**src/rtl/fetch_unit_if.sv**
```systemverilog
// ---------------------------------------------------------------------------
// fetch_unit_if
// Bundles the fetch stage's control, memory-bus and decode-side handshake
// signals.
//   master : the environment around the fetch stage (PC source, memory
//            arbiter, decode). It drives requests and memory data, and it
//            receives address, instruction and status.
//   slave  : the fetch stage itself.
// Signals:
//   en, flush, pc          control from the PC / pipeline control
//   data_in, mem_ready     memory read data and its qualifier
//   inst_ack               decode accepts inst_out
//   addr, mem_req          memory read address and request
//   inst_out, inst_valid   instruction toward decode
//   busy                   a memory fill is in progress
// ---------------------------------------------------------------------------
interface fetch_unit_if #(
  parameter int M_WIDTH    = 8,
  parameter int INST_WIDTH = 16
);
  logic                  en;
  logic                  flush;
  logic [M_WIDTH-1:0]    pc;
  logic [M_WIDTH-1:0]    data_in;
  logic                  mem_ready;
  logic                  inst_ack;
  logic [M_WIDTH-1:0]    addr;
  logic                  mem_req;
  logic [INST_WIDTH-1:0] inst_out;
  logic                  inst_valid;
  logic                  busy;

  modport master (
    output en, flush, pc, data_in, mem_ready, inst_ack,
    input  addr, mem_req, inst_out, inst_valid, busy
  );

  modport slave (
    input  en, flush, pc, data_in, mem_ready, inst_ack,
    output addr, mem_req, inst_out, inst_valid, busy
  );
endinterface

```
**src/rtl/fetch_unit.sv**
```systemverilog
// ---------------------------------------------------------------------------
// fetch_unit
// Instruction fetch stage with a direct-mapped instruction cache. A lookup
// on pc either hits and presents the cached line, or misses and fills the
// line from memory in BEATS = INST_WIDTH/M_WIDTH narrow reads (beat 0 is the
// least significant slice). The instruction is then held for decode until
// it is acknowledged.
// Ports:
//   clk  rising-edge clock
//   rst  asynchronous, active-high reset
//   bus  fetch_unit_if.slave: en, flush, pc, data_in, mem_ready, inst_ack in;
//        addr, mem_req, inst_out, inst_valid, busy out
// Parameters:
//   M_WIDTH     address / memory data width
//   INST_WIDTH  instruction width, an integer multiple of M_WIDTH
//   CELL_CNT    number of cache lines, a power of two and at least 2
// ---------------------------------------------------------------------------
module fetch_unit #(
  parameter int M_WIDTH    = 8,
  parameter int INST_WIDTH = 16,
  parameter int CELL_CNT   = 8
) (
  input  logic        clk,
  input  logic        rst,
  fetch_unit_if.slave bus
);

  localparam int BEATS  = INST_WIDTH / M_WIDTH;
  localparam int IDX    = $clog2(CELL_CNT);
  localparam int TAG_W  = M_WIDTH - IDX;
  localparam int BEAT_W = (BEATS > 1) ? $clog2(BEATS) : 1;

  localparam logic [BEAT_W-1:0] BEAT_LAST = BEAT_W'(BEATS - 1);

  localparam logic [1:0] S_IDLE  = 2'd0;
  localparam logic [1:0] S_FETCH = 2'd1;
  localparam logic [1:0] S_FILL  = 2'd2;
  localparam logic [1:0] S_DONE  = 2'd3;

  logic [1:0]            state_q,  state_d;
  logic [BEAT_W-1:0]     beat_q,   beat_d;
  logic [INST_WIDTH-1:0] inst_q,   inst_d;
  logic [M_WIDTH-1:0]    pc_l_q,   pc_l_d;
  logic [CELL_CNT-1:0]   valid_q,  valid_d;

  // Tag and data storage carry no reset; the valid bits alone decide
  // whether a line may be used.
  logic [TAG_W-1:0]      tag_mem  [CELL_CNT];
  logic [INST_WIDTH-1:0] data_mem [CELL_CNT];

  logic [IDX-1:0]        look_idx;
  logic [TAG_W-1:0]      look_tag;
  logic                  look_hit;
  logic [IDX-1:0]        fill_idx;
  logic                  wr_en;
  logic [INST_WIDTH-1:0] beat_merge;
  logic                  abort;

  assign look_idx = bus.pc[IDX-1:0];
  assign look_tag = bus.pc[M_WIDTH-1:IDX];
  assign look_hit = valid_q[look_idx] && (tag_mem[look_idx] == look_tag);
  assign fill_idx = pc_l_q[IDX-1:0];

  // Flush or loss of enable leaves any non-idle state on the next edge and
  // suppresses a pending line write.
  assign abort = bus.flush || !bus.en;

  // Current instruction register with the active beat's slice replaced by
  // the incoming memory word.
  for (genvar gi = 0; gi < BEATS; gi++) begin : g_beat
    assign beat_merge[gi*M_WIDTH +: M_WIDTH] =
      (beat_q == BEAT_W'(gi)) ? bus.data_in : inst_q[gi*M_WIDTH +: M_WIDTH];
  end

  always_comb begin
    state_d = state_q;
    beat_d  = beat_q;
    inst_d  = inst_q;
    pc_l_d  = pc_l_q;
    valid_d = valid_q;
    wr_en   = 1'b0;

    if (bus.flush) begin
      valid_d = '0;
    end

    case (state_q)
      S_IDLE: begin
        if (bus.en && !bus.flush) begin
          pc_l_d = bus.pc;
          if (look_hit) begin
            inst_d  = data_mem[look_idx];
            state_d = S_DONE;
          end else begin
            beat_d  = '0;
            state_d = S_FETCH;
          end
        end
      end

      S_FETCH: begin
        if (abort) begin
          beat_d  = '0;
          state_d = S_IDLE;
        end else if (bus.mem_ready) begin
          inst_d = beat_merge;
          if (beat_q == BEAT_LAST) begin
            beat_d  = '0;
            state_d = S_FILL;
          end else begin
            beat_d = beat_q + 1'b1;
          end
        end
      end

      S_FILL: begin
        if (abort) begin
          state_d = S_IDLE;
        end else begin
          wr_en             = 1'b1;
          valid_d[fill_idx] = 1'b1;
          state_d           = S_DONE;
        end
      end

      S_DONE: begin
        if (abort || bus.inst_ack) begin
          state_d = S_IDLE;
        end
      end

      default: begin
        state_d = S_IDLE;
      end
    endcase
  end

  always_ff @(posedge clk or posedge rst) begin
    if (rst) begin
      state_q <= S_IDLE;
      beat_q  <= '0;
      inst_q  <= '0;
      pc_l_q  <= '0;
      valid_q <= '0;
    end else begin
      state_q <= state_d;
      beat_q  <= beat_d;
      inst_q  <= inst_d;
      pc_l_q  <= pc_l_d;
      valid_q <= valid_d;
    end
  end

  always_ff @(posedge clk) begin
    if (wr_en) begin
      tag_mem[fill_idx]  <= pc_l_q[M_WIDTH-1:IDX];
      data_mem[fill_idx] <= inst_q;
    end
  end

  // Outputs decode directly from the state register, so an asynchronous
  // reset drops mem_req and inst_valid without waiting for a clock edge.
  assign bus.mem_req    = (state_q == S_FETCH);
  assign bus.busy       = (state_q == S_FETCH) || (state_q == S_FILL);
  assign bus.inst_valid = (state_q == S_DONE);
  assign bus.inst_out   = inst_q;
  assign bus.addr       = (state_q == S_FETCH) ? (pc_l_q + M_WIDTH'(beat_q)) : bus.pc;

endmodule

```
**src/flat_wrapper.sv**
```systemverilog
// flat-port wrapper written by rule: the top's interface ports become plain ports
module fetch_unit_flat 
#(
  parameter int M_WIDTH    = 8,
  parameter int INST_WIDTH = 16,
  parameter int CELL_CNT   = 8
)
  (clk, rst, bus_en, bus_flush, bus_pc, bus_data_in, bus_mem_ready, bus_inst_ack, bus_addr, bus_mem_req, bus_inst_out, bus_inst_valid, bus_busy);
  fetch_unit_if #(.M_WIDTH(M_WIDTH), .INST_WIDTH(INST_WIDTH)) bus_i ();
  input  logic clk;
  input  logic rst;
  input wire logic [$bits(bus_i.en)-1:0] bus_en;
  input wire logic [$bits(bus_i.flush)-1:0] bus_flush;
  input wire logic [$bits(bus_i.pc)-1:0] bus_pc;
  input wire logic [$bits(bus_i.data_in)-1:0] bus_data_in;
  input wire logic [$bits(bus_i.mem_ready)-1:0] bus_mem_ready;
  input wire logic [$bits(bus_i.inst_ack)-1:0] bus_inst_ack;
  output wire logic [$bits(bus_i.addr)-1:0] bus_addr;
  output wire logic [$bits(bus_i.mem_req)-1:0] bus_mem_req;
  output wire logic [$bits(bus_i.inst_out)-1:0] bus_inst_out;
  output wire logic [$bits(bus_i.inst_valid)-1:0] bus_inst_valid;
  output wire logic [$bits(bus_i.busy)-1:0] bus_busy;
  assign bus_i.en = bus_en;
  assign bus_i.flush = bus_flush;
  assign bus_i.pc = bus_pc;
  assign bus_i.data_in = bus_data_in;
  assign bus_i.mem_ready = bus_mem_ready;
  assign bus_i.inst_ack = bus_inst_ack;
  assign bus_addr = bus_i.addr;
  assign bus_mem_req = bus_i.mem_req;
  assign bus_inst_out = bus_i.inst_out;
  assign bus_inst_valid = bus_i.inst_valid;
  assign bus_busy = bus_i.busy;
  fetch_unit #(.M_WIDTH(M_WIDTH), .INST_WIDTH(INST_WIDTH), .CELL_CNT(CELL_CNT)) u_core (.clk(clk), .rst(rst), .bus(bus_i));
endmodule
```
**config.mk**
```make
export PLATFORM = asap7
export DESIGN_NAME = fetch_unit_flat
export DESIGN_NICKNAME = d
export VERILOG_FILES = /design/src/rtl/fetch_unit_if.sv /design/src/rtl/fetch_unit.sv /design/src/flat_wrapper.sv
export SDC_FILE = /design/constraint.sdc
export NUM_CORES = 1
export LEC_CHECK = 0
export BUFFER_PORTS_ARGS = -buffer_cell BUFx2_ASAP7_75t_R
export CORE_UTILIZATION = 45
export CORNER = TC
export CTS_CLUSTER_DIAMETER = 10
export CTS_CLUSTER_SIZE = 25
export DETAILED_ROUTE_END_ITERATION = 8
export SLEW_MARGIN = 25
export SYNTH_ARGS = -nofsm -noshare
export SYNTH_HDL_FRONTEND = slang
export SYNTH_SLANG_ARGS = --single-unit
export TNS_END_PERCENT = 5
```
**constraint.sdc**
```tcl
# times in ps, capacitances in fF
create_clock -name clk -period 400 [get_ports clk]
set_input_delay 80 -clock clk [delete_from_list [all_inputs] [get_ports clk]]
set_output_delay 80 -clock clk [all_outputs]
set_load 5 [all_outputs]
```
Word level (Yosys, flattened, before mapping)
Memories as Yosys holds them, arrays and structs flattened.
Cells that the tools add are included.
{"block": "op_classes", "n_addsub": 2, "n_mul": 0, "n_div": 0, "n_lt_le_gt_ge": 3, "eq_ne": 14, "n_shift": 0, "n_mux": 33, "bitwise_logic": 1, "reduce_logical": 15}
{"operator": "$mux W16", "n": 4}
{"operator": "$mux W8", "n": 6}
{"operator": "$pmux W16 S2", "n": 1}
{"operator": "$mux W2", "n": 7}
{"operator": "$reduce_and A6 Y1", "n": 2}
{"operator": "$mux W1", "n": 11}
{"operator": "$add A8 B1 Y8", "n": 1}
{"operator": "$lt A3 B4 Y1 const B", "n": 2}
{"operator": "$ne A2 B1 Y1 const B", "n": 4}
{"operator": "$ne A2 B2 Y1 const B", "n": 4}
{"operator": "$or A8 B8 Y8", "n": 1}
{"operator": "$pmux W2 S4", "n": 1}
{"operator": "$reduce_and A4 Y1", "n": 2}
{"operator": "$eq A5 B5 Y1", "n": 1}
{"operator": "$eq A2 B2 Y1 const B", "n": 2}
{"operator": "$bmux W1 S3", "n": 1}
{"operator": "$demux W1 S3", "n": 1}
{"operator": "$ge A3 B1 Y1 const B", "n": 1}
{"operator": "$logic_and A1 B1 Y1", "n": 3}
{"operator": "$logic_or A1 B1 Y1", "n": 3}
{"operator": "$ne A3 B1 Y1 const B", "n": 1}
{"operator": "$ne A3 B2 Y1 const B", "n": 1}
{"operator": "$eq A2 B1 Y1 const B", "n": 1}
{"operator": "$logic_not A1 Y1", "n": 2}
{"operator": "other kinds (5)", "n": 5}
{"block": "totals", "reg_bits": 35, "latchBits": 0, "ramBits": 168, "mem_bits_ro": 0, "in_bits": 22, "out_inout_bits": 27, "n_memories": 2}
{"memory": "u_core.data_mem", "words": 8, "width": 16, "rd": 1, "rd_ports_with_merged_regs": 0, "write_ports": 1, "line_no": "fetch_unit.sv:49", "rtl": "logic [INST_WIDTH-1:0] data_mem [CELL_CNT];"}
{"memory": "u_core.tag_mem", "words": 8, "width": 5, "rd": 1, "rd_ports_with_merged_regs": 0, "write_ports": 1, "line_no": "fetch_unit.sv:48", "rtl": "logic [TAG_W-1:0] tag_mem [CELL_CNT];"}

Depth between registers and ports, before layout
Gate-level depths: netlist of the first run.
{"block": "logic_depth", "ltp_word": 7, "mapped_depth": 12, "mapped_depth_nobuf": 8}

Worst setup path after synthesis of the first run
OpenSTA, ideal clock, no wires.
{"block": "synth_path", "path_type": "input -> register", "startpoint": "input bus_pc[0]", "endpoint": "register u_core.inst_q[7], in the netlist u_core.bus.inst_out[7]", "setup_ps": 20.5, "arrival_ps": 361.2, "required_ps": 379.5, "setup_slack_ps": 18.2, "stages": 11, "cell_sequence": "BUFx6f -> INVx4 -> AND2x2 -> AO33x2 -> AO221x1 -> XNOR2x2 -> AND4x1 -> BUFx6f -> BUFx4f -> AND4x1 -> AO221x2"}
{"block": "synth_via", "elab_chain_cells": 5}
{"element": "from (decl)", "line_no": "flat_wrapper.sv:14", "rtl": "input wire logic [$bits(bus_i.pc)-1:0] bus_pc;"}
{"element": "$mem_v2 Z8 W5 or $bmux W1 S3 (tied branches)"}
{"element": "$eq A5 B5 Y1 or $mux W1 (tied branches)", "line_no": "fetch_unit.sv:61", "rtl": "assign look_hit = valid_q[look_idx] && (tag_mem[look_idx] == look_tag);"}
{"element": "$logic_and A1 B1 Y1", "line_no": "fetch_unit.sv:61"}
{"element": "$ne A2 B1 Y1 (no source line)"}
{"element": "$reduce_and A6 Y1 (no source line)"}
{"element": "to (signal assigned)", "line_no": "fetch_unit.sv:148", "rtl": "inst_q <= inst_d;"}
{"element": "to (decl)", "line_no": "fetch_unit.sv:42", "rtl": "logic [INST_WIDTH-1:0] inst_q, inst_d;"}
Parallel ways exist; a longest one is shown, timed or not. The select of a mux whose other input is x is not followed.
A chain may end at the register's enable or synchronous reset.

Final worst setup path of the first run
{"block": "layout_path", "startpoint": "register u_core.beat_q", "endpoint": "output bus_addr[7]"}
{"block": "layout_via", "elab_chain_cells": 2}
{"element": "from (decl)", "line_no": "fetch_unit.sv:41", "rtl": "logic [BEAT_W-1:0] beat_q, beat_d;"}
{"element": "from (signal assigned)", "line_no": "fetch_unit.sv:147", "rtl": "beat_q <= beat_d;"}
{"element": "$add A8 B1 Y8", "line_no": "fetch_unit.sv:167", "rtl": "assign bus.addr = (state_q == S_FETCH) ? (pc_l_q + M_WIDTH'(beat_q)) : bus.pc;"}
{"element": "$mux W8", "line_no": "fetch_unit.sv:167"}
{"element": "to (decl)", "line_no": "flat_wrapper.sv:18", "rtl": "output wire logic [$bits(bus_i.addr)-1:0] bus_addr;"}
No other way between the ends.

==> impl_metrics.tcl, run 1 <==
set metrics [dict create \
    status "finished with violations" \
    violations "setup timing" \
    layout.nets 1224 \
    overflow 0 \
    tightest_slew_ps 146.9 \
    startpoint_type "flip-flop" \
    internal-power_mw 0.8458 \
    htreeDepth 1 \
    synth_most_common_cell "NAND2x1" \
    setup_viol 5 \
    dr.first_iter.drc_count 280 \
    cellLeakagePower_nw 151.6 \
    fin_skew_ps 7.966 \
    crit_required_ps 320 \
    clk_latency_ps 90 \
    cp-startpoint "u_core.beat_q$_DFFE_PP0P_" \
    final_cells 1342 \
    cts_made_buffers 13 \
    sw_frac_of_total_pct 31.58 \
    synth_commonest_cells "NAND2x1, DFFHQNx1, OA21x2, INVx1, BUFx2" \
    post-dp-hpwl_um 2258 \
    layout_setup_ws_ps -47.19 \
    m2_length_um 1439 \
    final.period_utilization_pct 111.8 \
    powerDensity_mw_per_mm2 7711 \
    core_area_sq_um 328.2 \
    worstSetupPathType "flip-flop to output port" \
    wl_per_cell_um 2.516 \
    ys_warn_count 1 \
    finalMaxSlewViolations 0 \
    die_y_um 20.21 \
    vias_per_cell 7.735 \
    drc_errors 0 \
    finalPower_mw 1.236 \
    row_count 67 \
    yosys-top-cells-area "DFFHQNx1, NAND2x1, OA21x2" \
    synth.ff_latch_count 203 \
    synthFlopType "DFFHQNx1" \
    rsz0062_at_grt "true" \
    switchingPower_mw 0.3904 \
    detail-route-antenna-nets 0 \
    ir_drop_uv 2675 \
    clock_path_buffers 3 \
    cp_max_fo 3 \
    synth_area_sq_um 149.3 \
    grt_max_degree 77 \
    grt_pass1_vias 9002 \
    area_growth_pct 7.413 \
    gp_congestion 0.5699 \
    ys_seq_area_share_pct 41.71 \
    clk_pin_slew_worst_paths_ps 28 \
    finalHoldViolations 0 \
    grt_pass1_wl_um 5046 \
    fmax_mhz 2236 \
    numClockSinks 203 \
    p_seq_share_pct 53.3 \
    synthArstFlopShare_pct 17.24 \
    dieArea_sq_um 408.5 \
    synth.distinct_cells 32 \
    tns_ps -111.9 \
    timing.slew.headroom_pct 54.10 \
    cts_tree "built" \
    dp_cells 1316 \
    vias 10380 \
    comb_power_share_pct 19.2 \
    yosysTopAreaCell "DFFHQNx1" \
    wirelength_um 3376 \
    track_usage_pct 9.777 \
    reg2reg_from "u_core.tag_mem[5][4]$_DFFE_PP_" \
    clockPowerShare_pct 27.4 \
    holdWs_ps 6.491 \
    wl_m4_um 279 \
    ios 49 \
    cap_violations 0 \
    min_period_ps 447.2 \
    min_path_type "primary input to flip-flop" \
    route.m3.wl_um 1590 \
    drtPass1Iterations 3 \
    die_width_um 20.21 \
    min_from "bus_flush" \
    endpoint_kind "output port" \
    num_antenna_cells 0 \
    io_buffers 48 \
    cts_root_buffer "BUFx4" \
    avgSynthCellArea_sq_um 0.1307 \
    cp_data_arrival_time_ps 367 \
    synth_top_area_share_pct 32.82 \
    drive_gt1_share_pct 37.58 \
    start_util_pct 45.48 \
    netlist_instances 1142 \
    ctsHoldBuffers 0 \
]
-- stage by stage --
step / cell area, sq um / util [%] / setup WS [ps]
CTS: 160.0 / 48.75 / -49.89
global route: 160.3 / 48.85 / -62.67
detailed placement: 156.2 / 47.58 / -14.04
floorplan: 150.8 / - / 18.21
global placement: 156.2 / 47.58 / -9.138
finish: 160.3 / 48.85 / -47.19
-- critical path: stages (launching register included) --
cell,delay (ps)
DFFASRHQNx1,65
OR3x1,38
OR3x1,34
OR3x1,36
OR2x2,29
XOR2x2,33
AO21x1,18
BUFx3,23
-- area by class of cell --
cell class	instances	area [sq um]
tie cells	35	1.531
clock buffers	17	2.581
well taps	134	3.907
fillers	1739	167.9
flip-flops and latches	203	62.26
clock inverters	4	0.9185
repair buffers	119	11.12
multi-input cells	731	73.54
inverters	99	4.476
-- registers in the layout, indices dropped and copies added, names as in the netlist --
signal	count
u_core.data_mem	128
u_core.pc_l_q	8
u_core.bus.inst_out	16
u_core.valid_q	8
u_core.tag_mem	40
u_core.beat_q	1
u_core.state_q	2
-- power groups by stage --
stage / sequential (mW) / clock, mW / combinational (mW)
4_1_cts: 0.659 / 0.344 / 0.238
5_1_grt: 0.662 / 0.358 / 0.249
2_1_floorplan: 0.645 / 0 / 0.229
3_3_place_gp: 0.683 / 0 / 0.235
6_report: 0.659 / 0.339 / 0.238
3_5_place_dp: 0.683 / 0 / 0.236
-- kinds of logic after synthesis --
| logic type | share of synthesized area (%) |
|---|---|
| DFF | 41.71 |
| and+or+nand+nor | 23.96 |
| buffers and inverters | 8.996 |
| xor gates and xnor gates | 1.104 |
| other | 0.02930 |
| AOI/OAI and AO/OA | 24.20 |
-- layout by cell type, fill, tap and decap left out, drive strengths merged, types with 17 or more instances in the layout --
cell	netlist	layout
AND2	51	51
AND4	21	21
AO21	19	19
AO221	21	21
AOI21	40	40
BUF	108	136
DFFASRHQN	35	35
DFFHQN	168	168
INV	99	101
NAND2	227	227
NOR2	20	20
OA21	138	138
OA211	85	85
OR3	17	17
OR4	32	32
TIEHI	1	35
-- repair_timing --
item	in CTS	in global routing
endpoints found under the setup margin	7	8
setup buffers	3	2
gates cloned	0	0
pin swaps	4	0
endpoints found under the hold margin	0	0
resized for setup	6	8
-- per-layer routing --
metal / vias up / part of all wire, % / GRT usage, %
M7: - / 0 / 0
M6: 0 / 0 / 0
M5: 0 / 2.0 / 1.406
M4: 52 / 8.3 / 1.443
M3: 520 / 47 / 19.69
M2: 5901 / 43 / 24.83
M1: 3908 / - / -
-- path summary, 6_finish.rpt --
| path | to | slack (ps) | cells after the start |
|---|---|---|---|
| worst max-delay path | bus_addr[7] | -47 | 7 |
| worst min-delay path | u_core.valid_q[6]$_DFF_PP0_ | 6 | 2 |
| worst max register to register | u_core.bus.inst_out[12]$_DFFE_PP0P_ | 58 | 8 |
| worst min register to register | u_core.tag_mem[2][1]$_DFFE_PP_ | 51 | 1 |
| max in group asynchronous | u_core.bus.inst_out[9]$_DFFE_PP0P_ | 338 | 3 |
| min in group asynchronous | u_core.valid_q[2]$_DFF_PP0_ | 23 | 3 |
Note: power is estimated with default switching activity, not from simulation.
==> run 2, diff against run 1 <==
ABC_CLOCK_PERIOD_IN_PS = 400   (was unset)
CELL_PAD_IN_SITES_DETAIL_PLACEMENT = 2   (was unset)
CELL_PAD_IN_SITES_GLOBAL_PLACEMENT = 2   (was unset)
CORE_UTILIZATION = 42   (was 45)
PLACE_DENSITY_LB_ADDON = 0.1   (was unset)
REMOVE_ABC_BUFFERS = 1   (was unset)
==> run 2 against run 1 <==
  * The flow still finishes with violations (setup timing)
  * Non-clock buffer count fell by 8
  * Core utilization shrank 3.1 points
  * Clock power rose by 14%
  * Critical path depth unchanged
  * Wire length increased by 6.6%
  * Maximum frequency down 0.41%
  * Critical endpoint unchanged
  * Largest cell class unchanged
==> impl_metrics.tcl, run 2 (synthesized netlist as in run 1, its figures left out) <==
set metrics [dict create \
    status "finished with violations" \
    violations "setup timing" \
    tightest_slew_ps 125.7 \
    dr.first_iter.drc_count 208 \
    cellLeakagePower_nw 150.9 \
    vias_per_cell 7.689 \
    timing.critical_path.mode_cell "OR3x1" \
    wirelength_um 3598 \
    design_area_sq_um 160.0 \
    core_area_sq_um 350.1 \
    crit_required_ps 320 \
    start_util_pct 42.64 \
    multi_input_area_sq_um 73.54 \
    die_width_um 20.85 \
    wl_m4_um 193 \
    dieArea_sq_um 434.8 \
    finalMaxSlewViolations 0 \
    wl_per_cell_um 2.683 \
    tns_ps -132.6 \
    layout_setup_ws_ps -49.02 \
    worstSetupPathType "flip-flop to output port" \
    fmax_mhz 2227 \
    final.period_utilization_pct 112.3 \
    drive_gt1_share_pct 37.32 \
    cp_cell_sequence "OR3x1 -> OR3x1 -> OR3x1 -> OR2x2 -> XOR2x2 -> AO21x1 -> BUFx3" \
    clk_pin_slew_worst_paths_ps 25 \
    seq_area_sq_um 62.26 \
    htreeDepth 1 \
    r2r_slack_ps 69 \
    cp_max_fo 2 \
    layout.nets 1218 \
    ios 49 \
    cpPeakStageDelay_ps 67 \
    place_ws_ps -15.45 \
    cp_data_arrival_time_ps 369 \
    maxUsedRoutingLayer "M5" \
    cts_made_buffers 15 \
    holdWs_ps 9.779 \
    area_growth_pct 7.208 \
    dpl_cell_area_sq_um 155.6 \
    die_y_um 20.85 \
    hold_path_depth 2 \
    grt_pass1_wl_um 5480 \
    startpoint_type "flip-flop" \
    reg2regPathDepth 8 \
    r2r_end "u_core.bus.inst_out[14]$_DFFE_PP0P_" \
    min_path_type "primary input to flip-flop" \
    timing.slew.headroom_pct 60.72 \
    cts_root_buffer "BUFx4" \
    rsz0062_at_grt "true" \
    reg2reg_from "u_core.tag_mem[4][4]$_DFFE_PP_" \
    grt_max_degree 41 \
    gp_congestion 0.5558 \
    min_period_ps 449.0 \
    clk_latency_ps 91 \
    clock_path_buffers 3 \
    grt_pass1_vias 9847 \
    mostFrequentLayoutCell "NAND2x1" \
    powerDensity_mw_per_mm2 8001 \
    m2_length_um 1580 \
    endpoint_kind "output port" \
    drc_errors 0 \
    drtPass1Iterations 4 \
    numClockSinks 203 \
    vias 10310 \
    min_from "bus_flush" \
    largest_register_ffs 128 \
    cap_violations 0 \
    setup_viol 4 \
    crit_path_top_delay_cell "DFFASRHQNx1" \
    overflow 0 \
    final_cell_mix "NAND2x1, DFFHQNx1, OA21x2" \
    track_usage_pct 10.02 \
    cts_tree "built" \
    finalHoldViolations 0 \
    n_fill_cell 2240 \
    hold_end "u_core.valid_q[1]$_DFF_PP0_" \
    cp_top_family "simple AND/OR/NAND/NOR gates" \
    route.m3.wl_um 1748 \
    num_antenna_cells 0 \
    ir_drop_uv 2226 \
    post-dp-hpwl_um 2449 \
    detail-route-antenna-nets 0 \
    top_register "u_core.data_mem" \
    io_buffers 48 \
    critPathBufInv 1 \
    row_count 69 \
    fin_skew_ps 6.567 \
]
-- run 2: changes by cell type in the layout (fill, tap and decap cells not counted), sizes merged --
| cell | change |
|---|---|
| INV | +2 |
| CKINVDC | -1 |
| BUF | -6 |
-- run 2: metrics by stage --
stage | instances | utilization (%) | total power, mW
floorplan | 1068 | - | 0.8354
global placement | 1315 | 44.43 | 0.9174
detailed placement | 1315 | 44.43 | 0.9186
CTS | 1341 | 45.69 | 1.288
global route | 1341 | 45.71 | 1.317
finish | 1341 | 45.71 | 1.280
-- run 2: power breakdown --
group | total, mW | internal, mW | switching (mW)
Clock | 0.385 | 0.172 | 0.213
Combinational | 0.234 | 0.0980 | 0.136
Sequential | 0.661 | 0.613 | 0.0479
Total | 1.28 | 0.884 | 0.397
-- run 2: worst max path at each step --
stage                                             start                                 end  slack [ps]  cells after the start
after floorplan           u_core.state_q[0]$_DFFE_PP0P_  u_core.bus.inst_out[0]$_DFFE_PP0P_         -97                      5
after global placement                        bus_pc[0]  u_core.bus.inst_out[8]$_DFFE_PP0P_         -15                     10
after detailed placement                      bus_pc[0]  u_core.bus.inst_out[8]$_DFFE_PP0P_         -15                     10
after CTS                     u_core.beat_q$_DFFE_PP0P_                         bus_addr[7]         -54                      7
after global routing          u_core.beat_q$_DFFE_PP0P_                         bus_addr[7]         -62                      7
final                         u_core.beat_q$_DFFE_PP0P_                         bus_addr[7]         -49                      7
-- run 2: layout make-up --
cell class / instances / share of cell area (%)
Timing Repair Buffer: 111 / 6.341
Tie cell: 35 / 0.9566
Sequential cell: 203 / 38.90
Inverter: 99 / 2.779
Clock buffer: 19 / 2.086
Multi-Input combinational cell: 731 / 45.95
Tap cell: 138 / 2.515
Clock inverter: 5 / 0.4647
-- run 2: what timing repair did --
item,CTS,global route
hold buffers,0,0
endpoints found under the setup margin,6,8
resized for setup,8,5
setup buffers,2,0
endpoints found under the hold margin,0,0
pin swaps,4,1
-- run 2: layer usage --
metal	global-route usage [%]	vias to the layer above
M1	-	3895
M5	1.481	0
M6	0	0
M4	1.475	73
M3	20.87	350
M2	24.63	5993
M7	0	-
